File: config.mk
export PLATFORM = ihp-sg13g2
export DESIGN_NAME = dbg_view_scanner
export DESIGN_NICKNAME = d
export VERILOG_FILES = /design/src/rtl/dbg_scan_pkg.sv /design/src/rtl/dbg_scan_pacer.sv /design/src/rtl/dbg_view_scanner.sv
export SDC_FILE = /design/constraint.sdc
export NUM_CORES = 1
export LEC_CHECK = 0
export BUFFER_PORTS_ARGS = -buffer_cell sg13g2_buf_2
export CAP_MARGIN = 15
export CORE_ASPECT_RATIO = 0.5
export CORE_MARGIN = 24
export CORE_UTILIZATION = 30
export CTS_BUF_LIST = sg13g2_buf_8 sg13g2_buf_16
export DETAILED_ROUTE_END_ITERATION = 8
export GPL_TIMING_DRIVEN = 0
export PLACE_DENSITY = 0.66
export SLEW_MARGIN = 5
export SYNTH_ARGS = -nofsm -noshare
export SYNTH_HDL_FRONTEND = slang
export SYNTH_HIERARCHICAL = 1
export SYNTH_SLANG_ARGS = --single-unit
File: constraint.sdc
create_clock -name clk -period 1.7 [get_ports clk]
set_clock_uncertainty 0.15 [all_clocks]
set_input_delay 0.085 -clock clk [delete_from_list [all_inputs] [get_ports clk]]
set_output_delay 0.085 -clock clk [all_outputs]
set_load 0.1 [all_outputs]
File: src/rtl/dbg_scan_pkg.sv
// Shared types and constants for the debug read-out scanner.
package dbg_scan_pkg;

  typedef enum logic [1:0] {
    IDLE = 2'd0,
    REQ  = 2'd1,
    WAIT = 2'd2,
    CAP  = 2'd3
  } state_t;

  // Width of the address tag placed in the top byte of the display word.
  localparam int TAG_W = 8;

  // All-ones blanks the seven-segment display; sliced down to DW at use.
  localparam logic [255:0] BLANK_WORD = '1;

endpackage

File: src/rtl/dbg_scan_pacer.sv
// Scan pacing: free-running auto-scan tick and single-step rising-edge detect.
module dbg_scan_pacer #(
  parameter int TICK_DIV = 2**25
) (
  input  logic clk,
  input  logic rstn,
  input  logic auto_en,
  input  logic step_btn,
  output logic tick,
  output logic adv
);

  localparam int CW = (TICK_DIV > 2) ? $clog2(TICK_DIV) : 1;

  logic [CW-1:0] cnt;
  logic          step_q;

  // Tick counter runs only while auto-scan is enabled; step level is delayed for edge detect.
  always_ff @(posedge clk or negedge rstn) begin
    if (!rstn) begin
      cnt    <= '0;
      step_q <= 1'b0;
    end else begin
      step_q <= step_btn;
      if (!auto_en || cnt == CW'(TICK_DIV - 1)) cnt <= '0;
      else                                       cnt <= cnt + CW'(1);
    end
  end

  assign tick = auto_en && (cnt == CW'(TICK_DIV - 1));
  // A tick and a step edge in the same cycle collapse into one advance.
  assign adv  = tick | (step_btn & ~step_q);

endmodule

File: src/rtl/dbg_view_scanner.sv
// Debug read-out scanner: walks DEPTH entries of the selected source and
// latches each one as a display word.
// Optional build macro DBG_SCAN_TAG_EN: top byte of the display word carries
// the entry address (requires AW <= 8).
module dbg_view_scanner
  import dbg_scan_pkg::*;
#(
  parameter int NCH      = 4,
  parameter int DW       = 32,
  parameter int AW       = 6,
  parameter int DEPTH    = 16,
  parameter int TICK_DIV = 2**25,
  parameter int RD_LAT   = 1
) (
  input  logic                     clk,
  input  logic                     rstn,
  input  logic [$clog2(NCH)-1:0]   ch_sel,
  input  logic                     auto_en,
  input  logic                     step_btn,
  input  logic                     clr,
  output logic [NCH-1:0]           rd_req,
  output logic [AW-1:0]            rd_addr,
  input  logic [NCH*DW-1:0]        rd_data,
  output logic [DW-1:0]            disp_data,
  output logic                     disp_valid,
  output logic [AW-1:0]            cur_addr
);

  localparam int CHW = $clog2(NCH);

  state_t                  state;
  logic [1:0]              wcnt;
  logic [CHW-1:0]          ch_q;
  logic [AW-1:0]           nxt_addr;
  logic [AW-1:0]           addr_inc;
  logic [NCH-1:0][DW-1:0]  rd_arr;
  logic [DW-1:0]           sel_data;
  logic [DW-1:0]           cap_word;
  logic                    tick, adv, adv_ev, restart, take;

  dbg_scan_pacer #(.TICK_DIV(TICK_DIV)) u_pacer (
    .clk      (clk),
    .rstn     (rstn),
    .auto_en  (auto_en),
    .step_btn (step_btn),
    .tick     (tick),
    .adv      (adv)
  );

  // tick is already folded into adv; kept here so it stays probe-able at the top.
  assign adv_ev  = adv | tick;
  assign restart = clr | (ch_sel != ch_q);

  // The read result is taken on the edge that leaves the last latency cycle,
  // so CAP itself is the cycle in which the fresh word is already on display.
  assign take = (state == REQ  && RD_LAT == 0) ||
                (state == WAIT && wcnt == 2'(RD_LAT - 1));

  assign rd_arr   = rd_data;
  assign sel_data = rd_arr[ch_q];
  assign addr_inc = (rd_addr == AW'(DEPTH - 1)) ? '0 : rd_addr + AW'(1);

`ifdef DBG_SCAN_TAG_EN
  assign cap_word = {TAG_W'(rd_addr), sel_data[DW-TAG_W-1:0]};
`else
  assign cap_word = sel_data;
`endif

  // Registered copy of the channel select; any mismatch is a restart.
  always_ff @(posedge clk or negedge rstn) begin
    if (!rstn) ch_q <= '0;
    else       ch_q <= ch_sel;
  end

  // Scan FSM with address counter and registered display outputs.
  always_ff @(posedge clk or negedge rstn) begin
    if (!rstn) begin
      state      <= IDLE;
      wcnt       <= '0;
      rd_req     <= '0;
      rd_addr    <= '0;
      nxt_addr   <= '0;
      cur_addr   <= '0;
      disp_valid <= 1'b0;
      disp_data  <= BLANK_WORD[DW-1:0];
    end else if (restart) begin
      state      <= IDLE;
      rd_req     <= '0;
      nxt_addr   <= '0;
      cur_addr   <= '0;
      disp_valid <= 1'b0;
      disp_data  <= BLANK_WORD[DW-1:0];
    end else begin
      rd_req <= '0;
      if (take) begin
        disp_data  <= cap_word;
        cur_addr   <= rd_addr;
        disp_valid <= 1'b1;
        nxt_addr   <= addr_inc;
      end
      case (state)
        IDLE: if (adv_ev) begin
          state   <= REQ;
          rd_req  <= NCH'(1) << ch_q;
          rd_addr <= nxt_addr;
        end
        REQ: begin
          wcnt  <= '0;
          state <= (RD_LAT == 0) ? CAP : WAIT;
        end
        WAIT: begin
          if (take) state <= CAP;
          else      wcnt  <= wcnt + 2'd1;
        end
        CAP:     state <= IDLE;
        default: state <= IDLE;
      endcase
    end
  end

endmodule

==> results of run 1 <==
-- cell usage after synthesis, drive strengths merged (10+ instances only) --
master / number / share of area [%]
dfrbpq: 87 / 51
a21oi: 55 / 5.9
o21ai: 50 / 5.4
inv: 46 / 3.0
buf: 32 / 4.0
mux4: 32 / 14
nor2: 26 / 2.2
nand2: 23 / 2.0
xnor2: 15 / 2.6
nor3: 12 / 1.4
nand3: 11 / 1.2
or3: 10 / 1.5
-- logic make-up after synthesis --
family | synth area share (%)
xor gates and xnor gates | 3.45
and+or+nand+nor | 11.6
DFF | 50.7
AOI/OAI and AO/OA | 11.6
buffers and inverters | 6.94
muxes | 15.8
-- where the power goes --
part,internal [uW],switching [uW]
sequential,2780,4.82
combinational,365,200
clock,1420,653
total,4570,858
-- worst register-to-register path, stage by stage (launching register included) --
cell and delay (ns):
dfrbpq_2 0.18, nand4_1 0.16, or4_1 0.25, buf_8 0.09, buf_16 0.07, nor3_2 0.08, nand2b_1 0.10, nor2_2 0.05
nand3b_1 0.12, buf_4 0.11, buf_16 0.08, mux2_1 0.13
-- registers in the layout (all words and copies together) (netlist names) --
| signal | count |
|---|---|
| disp_valid | 1 |
| nxt_addr | 6 |
| cur_addr | 6 |
| u_pacer/step_q | 1 |
| u_pacer/cnt | 25 |
| state | 2 |
| wcnt | 2 |
| rd_addr | 6 |
| disp_data | 32 |
| rd_req | 4 |
| ch_q | 2 |
-- layout make-up --
class	count	area, um^2	share of cell area (%)
multi-input cells	272	3610	26.9
flip-flops and latches	87	4280	32.0
clock inverters	9	49.0	0.366
inverters	46	250	1.87
plain buffers	30	314	2.35
repair buffers	362	4140	30.9
clock buffers	17	749	5.60
-- worst max-delay path by stage --
stage                        start          to  slack (ns)  depth (start not counted)
floorplan           u_pacer/cnt[1]  rd_addr[0]        0.03                         10
detailed placement  u_pacer/cnt[0]  rd_addr[4]       -0.54                         12
CTS                 u_pacer/cnt[6]  rd_addr[4]       -0.01                         12
global placement    u_pacer/cnt[1]  rd_addr[3]       -0.21                         10
finish              u_pacer/cnt[7]  rd_addr[5]       0.004                         11
global route        u_pacer/cnt[7]  rd_addr[5]       -0.14                         11
-- routing by layer --
metal,part of all wire [%],vias to the layer above,global-route usage (%)
Metal1,-,2416,-
Metal2,62,2421,22.6
Metal3,30,276,8.41
Metal4,8.6,2,1.09
Metal5,0.079,-,0
-- timing repair --
| action | 4_1_cts | 5_1_grt |
|---|---|---|
| pin swaps | 6 | 7 |
| endpoints found under the setup margin | 47 | 44 |
| setup buffers | 11 | 12 |
| hold endpoints to repair | 47 | 1 |
| hold buffers | 111 | 2 |
| gates resized for setup | 26 | 17 |
-- per-stage QoR --
step | hold slack [ns] | util (%) | TNS, ns | cells
after global placement | 0.0334 | 37.5 | -1.97 | 620
after global routing | 0.0823 | 49.9 | -1.03 | 823
after floorplan | -0.0328 | - | 0 | 437
after detailed placement | 0.0375 | 38.7 | -11.97 | 663
final | 0.111 | 49.9 | 0 | 823
after CTS | 0.00277 | 49.2 | -0.0100 | 810
==> results_dict.tcl, run 1 <==
set metrics [dict create \
    cp.buffers_inverters 4 \
    crit_fanout 8 \
    hpwl_um 19200 \
    clk_latency_ns 0.30 \
    period_share_pct 99.8 \
    path_delay_family "simple AND/OR/NAND/NOR gates" \
    postLayoutCellArea_um2 13400 \
    diodes 0 \
    slew_viol_final 0 \
    violations "fanout limit" \
    min-delay-start "step_btn" \
    drive_gt1_share_pct 29.5 \
    drv_fanout 1 \
    place.gp.congestion 0.503 \
    rsz0062_at_grt "yes" \
    p_total_uw 5430 \
    crit_required_ns 1.72 \
    nets 951 \
    setup_violations 0 \
    endpoint_kind "register" \
    layout_commonest_cell "buf_2" \
    ys_warn_count 4 \
    reg2reg_to "rd_addr[5]" \
    mostFrequentLayoutCells "196 x buf_2, 113 x dlygate4sd3_1, 79 x dfrbpq_1" \
    fillers 1427 \
    synth_area_per_cell_um2 19.3 \
    fp.dieH_um 166 \
    syn2layout_area_growth_pct 59.1 \
    reg2regPathDepth 11 \
    wl_metal2_um 17300 \
    antenna_found_initial 0 \
    clock_path_buffers 2 \
    cts_tree "done" \
    cts_buffers 17 \
    cts_num_sinks 87 \
    htree_levels 4 \
    track_usage_pct 7.63 \
    wl_um 28000 \
    post_drt_wl_per_cell_um 34.0 \
    cpPeakStageDelay_ns 0.25 \
    slew_headroom_pct 83.4 \
    reg2reg_from "u_pacer/cnt[7]" \
    critPathLaunchType "register" \
    grt_max_degree 17 \
    worst_slack_ns 0.00392 \
    crit_slowest_cell "or4_1" \
    worstPathArrival_ns 1.72 \
    synth_ff_type "dfrbpq_1" \
    grt_pass1_vias 5030 \
    dp_slack_ns -0.543 \
    p_leak_uw 0.972 \
    dr_wl_metal3_um 8290 \
    hold_path_class "input port to register" \
    hold_path_end "u_pacer/step_q" \
    grt_pass1_wl_um 40500 \
    synthesis.nets 572 \
    final_hold_viol_count 0 \
    vias_per_cell 6.22 \
    die_area_um2 47400 \
    root_buffer "buf_8" \
    io_buffers 183 \
    ys_types 28 \
    post_dp_cell_area_um2 10400 \
    grt_overflow 0 \
    ant_nets 0 \
    ys_ff_latch 87 \
    power_density_nw_per_um2 405 \
    period_minus_slack_ns 1.70 \
    tap_cells 0 \
    path_clk_slew_ns 0.03 \
    start_util_pct 31.4 \
    vias 5115 \
    ys_seq_area_share_pct 50.7 \
    io_pins 184 \
    hold_depth 2 \
    worstSetupPathType "register to register" \
    wl_metal4_um 2390 \
    num_rows 30 \
    syn_area_um2 8410 \
    firstDrtPassIters 5 \
    ir_worst_vdd_mv 3.32 \
    outcome "finished with violations" \
    die_x_um 285 \
    maxCapViolations 0 \
    path_cells "nand4_1, or4_1, buf_8, buf_16, nor3_2, nand2b_1, nor2_2, nand3b_1, buf_4, buf_16, mux2_1" \
    worstMarginPinSlew_ns 0.417 \
    rrSetupSlack_ns 0.004 \
    max_freq_mhz 590 \
    synth_cells 437 \
    crit_top_cell "buf_16" \
    core-area_um2 26800 \
    route.detailed.drc 0 \
    first_iter_violations 412 \
]
(Power assumes the default switching activity.)
==> inputs of run 2 (changes only) <==
--- a/config.mk
+++ b/config.mk
@@ -7,12 +7,12 @@
 export LEC_CHECK = 0
 export BUFFER_PORTS_ARGS = -buffer_cell sg13g2_buf_2
 export CAP_MARGIN = 15
-export CORE_ASPECT_RATIO = 0.5
 export CORE_MARGIN = 24
 export CORE_UTILIZATION = 30
 export CTS_BUF_LIST = sg13g2_buf_8 sg13g2_buf_16
 export DETAILED_ROUTE_END_ITERATION = 8
 export GPL_TIMING_DRIVEN = 0
+export MAX_ROUTING_LAYER = Metal4
 export PLACE_DENSITY = 0.66
 export SLEW_MARGIN = 5
 export SYNTH_ARGS = -nofsm -noshare
==> run 2 against run 1 <==
Effect of this change:
- the flow still finishes with violations (fanout limit)
- cell area fell by 1.6%
- via count fell by 4.7%
- sequential power hardly changed
- register-to-register slack improved by 0.03 ns
- sequential share of layout area rose by 0.49 points
- largest power group unchanged
- maximum frequency is 1.6% higher
- combinational power shrank 3.9%
- die area fell by 2.1%
==> results_dict.tcl, run 2 (synthesis gave the netlist of run 1 again) <==
set metrics [dict create \
    tap_cells 0 \
    slew_headroom_pct 84.0 \
    rsz0062_at_grt "yes" \
    crit_required_ns 1.73 \
    start_util_pct 31.0 \
    place.gp.congestion 0.749 \
    worstPathArrival_ns 1.70 \
    setup_violations 0 \
    post_drt_wl_per_cell_um 33.7 \
    power_density_nw_per_um2 412 \
    cts_tree "done" \
    final_hold_viol_count 0 \
    die_area_um2 46400 \
    hold_path_class "input port to async pin" \
    grt_max_degree 17 \
    largest_reg_flops 32 \
    endpoint_kind "register" \
    slew_viol_final 0 \
    root_buffer "buf_8" \
    ir_worst_vdd_mv 6.75 \
    crit_fanout 8 \
    finalHoldWorstSlack_ns 0.0237 \
    max_freq_mhz 599 \
    drv_fanout 1 \
    vias 4875 \
    cts_num_sinks 87 \
    maxCapViolations 0 \
    layout_commonest_cell "buf_2" \
    num_rows 43 \
    top_register "disp_data" \
    grt_overflow 0 \
    cts_buffers 17 \
    vias_per_cell 6.00 \
    grt_pass1_wl_um 39700 \
    clk_latency_ns 0.30 \
    drive_gt1_share_pct 29.1 \
    fin_util_pct 48.5 \
    outcome "finished with violations" \
    wl_um 27400 \
    reg2reg_from "u_pacer/cnt[15]" \
    critical_path.startpoint "u_pacer/cnt[15]" \
    io_pins 184 \
    nets 940 \
    path_clk_slew_ns 0.03 \
    syn2layout_area_growth_pct 56.6 \
    ant_nets 0 \
    first_iter_violations 334 \
    diodes 0 \
    reg.largest.list "disp_data (32), u_pacer/cnt (25)" \
    fillers 1489 \
    antenna_found_initial 0 \
    worstMarginPinSlew_ns 0.401 \
    critPathLaunchType "register" \
    violations "fanout limit" \
    core-area_um2 27200 \
    io_buffers 183 \
    worstSetupPathType "register to register" \
    mostFrequentLayoutCells "198 x buf_2, 111 x dlygate4sd3_1, 80 x dfrbpq_1" \
    htree_levels 4 \
    track_usage_pct 11.0 \
    hpwl_um 18600 \
    p_leak_uw 0.992 \
    fp.dieH_um 215 \
    grt_pass1_vias 5029 \
    die_x_um 215 \
    period_minus_slack_ns 1.67 \
    period_share_pct 98.2 \
    clock_path_buffers 2 \
    firstDrtPassIters 4 \
    route.detailed.drc 0 \
]
run 2: cell types whose count changed in the layout (fill, tap and decap cells not counted):
cell           previous run  this run
dlygate4sd3_1           113       111
and4_2                    1         0
dfrbpq_1                 79        80
a21oi_1                  54        55
buf_1                    69        61
a21oi_2                   1         0
dfrbpq_2                  8         7
buf_2                   196       198
and4_1                    1         2
buf_4                     5         4
nor3_2                    5         2
buf_16                   18        16
nor3_1                    7        10
run 2: worst max-delay path, cell delays in order, from the launching register on:
cell      delay, ns
dfrbpq_1       0.23
and4_1         0.17
buf_1          0.14
nand4_1        0.18
nor3_2         0.10
nand2b_1       0.10
nor2_2         0.06
nand3b_1       0.11
buf_4          0.10
buf_8          0.09
mux2_1         0.13
run 2: final timing paths:
kind / slack [ns] / cells past startpoint / end
worst min register to register: 0.15 / 2 / cur_addr[5]
max in group asynchronous: 0.84 / 4 / disp_data[14]
worst max register to register: 0.03 / 10 / rd_addr[4]
worst min-delay path: 0.02 / 2 / nxt_addr[5]
worst max-delay path: 0.03 / 10 / rd_addr[4]
min in group clk: 0.12 / 2 / u_pacer/step_q
run 2: layout make-up:
cell class	count	area [um^2]	share of cell area (%)
sequential	87	4270	32.4
timing repair buffer	350	3950	30.0
multi-input combinational	272	3580	27.2
clock buffer	17	749	5.69
buffer	31	321	2.44
inverter	46	250	1.90
clock inverter	9	49.0	0.372
run 2: routing by layer:
layer | vias to the layer above | global-route usage [%] | routed length, um
Metal5 | - | - | 0
Metal4 | 0 | 0.732 | 1700
Metal3 | 197 | 11.1 | 10700
Metal2 | 2289 | 21.2 | 14900
Metal1 | 2389 | - | -
run 2: what timing repair did:
item | CTS | global route
hold endpoints to repair | 45 | 0
pin swaps | 6 | 8
setup endpoints to repair | 42 | 26
setup buffers | 7 | 7
gates cloned | 0 | 0
hold buffers | 111 | 0
resized for setup | 19 | 11
run 2: per-stage QoR:
| step | TNS (ns) | power [uW] | area, um^2 | setup slack [ns] | instances |
|---|---|---|---|---|---|
| detailed placement | -9.27 | 3150 | 10400 | -0.378 | 662 |
| global route | -0.590 | 5560 | 13200 | -0.0783 | 812 |
| floorplan | 0 | 2970 | 8410 | 0.0347 | 437 |
| finish | 0 | 5420 | 13200 | 0.0308 | 812 |
| CTS | 0 | 5430 | 13100 | 0.00203 | 806 |
| global placement | -1.85 | 3130 | 10100 | -0.201 | 620 |
run 2: power by group:
part	internal [uW]	switching (uW)
Sequential	2780	7.08
Combinational	358	185
Clock	1420	670
Total	4560	862
==> inputs of run 3 (changes only) <==
--- a/config.mk
+++ b/config.mk
@@ -13,7 +13,7 @@
 export DETAILED_ROUTE_END_ITERATION = 8
 export GPL_TIMING_DRIVEN = 0
 export MAX_ROUTING_LAYER = Metal4
-export PLACE_DENSITY = 0.66
+export PLACE_DENSITY = 0.64
 export SLEW_MARGIN = 5
 export SYNTH_ARGS = -nofsm -noshare
 export SYNTH_HDL_FRONTEND = slang
==> constraint.sdc (replaced) <==
create_clock -name clk -period 1.6 [get_ports clk]
set_clock_uncertainty 0.15 [all_clocks]
set_input_delay 0.08 -clock clk [delete_from_list [all_inputs] [get_ports clk]]
set_output_delay 0.08 -clock clk [all_outputs]
set_load 0.1 [all_outputs]
==> run 3 against run 2 <==
Effect of this change:
- the flow finishes with violations (hold timing, fanout limit, setup timing)
- register-to-register slack got worse by 0.11 ns
- flip-flop and latch count did not move
- non-clock buffer count rose by 3
- largest cell class is now non-clock buffers
- clock power rose by 8%
- highest routed layer unchanged
- largest power group unchanged
- final cell count rose by 1.1%
- first-iteration DRC count fell by 28%
- global-route usage fell by 0.27 points
- die area did not move
- sequential power rose by 6%
==> results_dict.tcl, run 3 (synthesis gave the netlist of run 1 again) <==
set metrics [dict create \
    outcome "finished with violations" \
    violations "hold timing, fanout limit, setup timing" \
    die_x_um 215 \
    rrSetupSlack_ns -0.08 \
    layout_commonest_cell "buf_2" \
    p_int_uw 4860 \
    path_clk_slew_ns 0.03 \
    start_util_pct 31.0 \
    clk_latency_ns 0.29 \
    worstSetupPathType "register to register" \
    vias 4732 \
    io_pins 184 \
    fp.dieH_um 215 \
    reg2reg_from "u_pacer/cnt[6]" \
    path_delay_family "simple AND/OR/NAND/NOR gates" \
    grt_pass1_wl_um 39100 \
    cts_buffers 17 \
    swShare_pct 16.0 \
    hold_path_class "input port to async pin" \
    die_area_um2 46400 \
    first_iter_violations 240 \
    reg2reg_to "rd_addr[3]" \
    syn2layout_area_growth_pct 58.5 \
    power_density_nw_per_um2 434 \
    largest_reg_flops 32 \
    vias_per_cell 5.76 \
    slew_headroom_pct 90.0 \
    p_comb_share_pct 9.9 \
    io_buffers 183 \
    diodes 0 \
    pwr-share-seq_pct 51.2 \
    critPathLaunchType "register" \
    track_usage_pct 10.8 \
    top_register "disp_data" \
    antenna_found_initial 0 \
    drv_fanout 1 \
    ir_worst_vdd_mv 12.4 \
    rsz0062_at_grt "yes" \
    grt_pass1_vias 5075 \
    drive_gt1_share_pct 29.6 \
    reg2regPathDepth 12 \
    endpoint_kind "register" \
    p_leak_uw 0.981 \
    crit_fanout 8 \
    period_share_pct 105 \
    setup_violations 11 \
    postLayoutCellArea_um2 13300 \
    path_cells "nand4_1, buf_2, or4_1, buf_8, buf_16, nor3_2, buf_1, nor2_2, nand3b_1, buf_4, buf_16, mux2_1" \
    worstPathArrival_ns 1.71 \
    post_drt_wl_per_cell_um 32.0 \
    reg.largest.list "disp_data (32), u_pacer/cnt (25)" \
    root_buffer "buf_8" \
    crit_top_cell "buf_16" \
    place.gp.congestion 0.748 \
    maxCapViolations 0 \
    cts_tree "done" \
    p_clk_share_pct 39.0 \
    firstDrtPassIters 4 \
    max_freq_mhz 594 \
    cp.buffers_inverters 6 \
    htree_levels 4 \
    worst_slack_ns -0.0833 \
    hpwl_um 18700 \
    core-area_um2 27200 \
    period_minus_slack_ns 1.68 \
    p_sw_uw 928 \
    cpPeakStageDelay_ns 0.21 \
    final_hold_viol_count 2 \
    crit_required_ns 1.63 \
    nets 943 \
    slew_viol_final 0 \
    num_rows 43 \
    clock_path_buffers 2 \
    crit_slowest_cell "or4_1" \
    ant_nets 0 \
    grt_max_degree 17 \
    fin_tns_setup_ns -0.659 \
    cts_num_sinks 87 \
    route.detailed.drc 0 \
    grt_overflow 0 \
    p_total_uw 5790 \
    finalHoldWorstSlack_ns -0.0151 \
    mostFrequentLayoutCells "204 x buf_2, 117 x dlygate4sd3_1, 80 x dfrbpq_1" \
    tap_cells 0 \
    post_dp_cell_area_um2 10400 \
    wl_um 26200 \
    worstMarginPinSlew_ns 0.251 \
]
[run 3: what timing repair did]
item | in CTS | in global routing
pin swaps | 7 | 5
resized for setup | 24 | 8
setup buffers | 77 | 3
endpoints found under the setup margin | 47 | 54
hold buffers | 117 | 0
endpoints found under the hold margin | 47 | 0
[run 3: per-layer routing]
layer	share of wire, %	track usage [%]	vias to the layer above	wire, um
Metal3	41	11.6	109	10900
Metal5	0	-	-	0
Metal2	55	19.9	2214	14500
Metal4	3.3	0.510	0	874
Metal1	-	-	2409	-
[run 3: how the worst max path moves through the flow]
| stage | startpoint | endpoint | slack [ns] | depth (start not counted) |
|---|---|---|---|---|
| 2_1_floorplan | u_pacer/cnt[1] | rd_addr[0] | -0.04 | 10 |
| 3_3_place_gp | u_pacer/cnt[1] | rd_addr[3] | -0.25 | 10 |
| 3_5_place_dp | u_pacer/cnt[1] | rd_addr[5] | -0.61 | 12 |
| 4_1_cts | u_pacer/cnt[3] | rd_addr[3] | -0.11 | 12 |
| 5_1_grt | u_pacer/cnt[3] | rd_addr[2] | -0.16 | 12 |
| 6_report | u_pacer/cnt[6] | rd_addr[3] | -0.08 | 12 |
[run 3: stage by stage]
step	utilization, %	cells	setup slack, ns
final	49.1	821	-0.0833
after global placement	37.2	620	-0.250
after CTS	49.0	821	-0.107
after floorplan	-	437	-0.0390
after global routing	49.1	821	-0.162
after detailed placement	38.3	661	-0.610
[run 3: power by group through the flow]
| stage | Sequential, uW | Clock (uW) | Combinational, uW |
|---|---|---|---|
| 3_5_place_dp | 2990 | 0 | 366 |
| 4_1_cts | 2960 | 2320 | 558 |
| 6_report | 2960 | 2250 | 570 |
| 5_1_grt | 2960 | 2390 | 605 |
| 3_3_place_gp | 2990 | 0 | 339 |
| 2_1_floorplan | 2990 | 0 | 172 |
[run 3: final cells by class]
cell class | instances | area [um^2]
clock inverters | 15 | 81.6
inverters | 46 | 250
plain buffers | 29 | 307
multi-input cells | 272 | 3580
fillers | 1517 | 13800
clock buffers | 17 | 749
repair buffers | 355 | 4090
flip-flops and latches | 87 | 4270
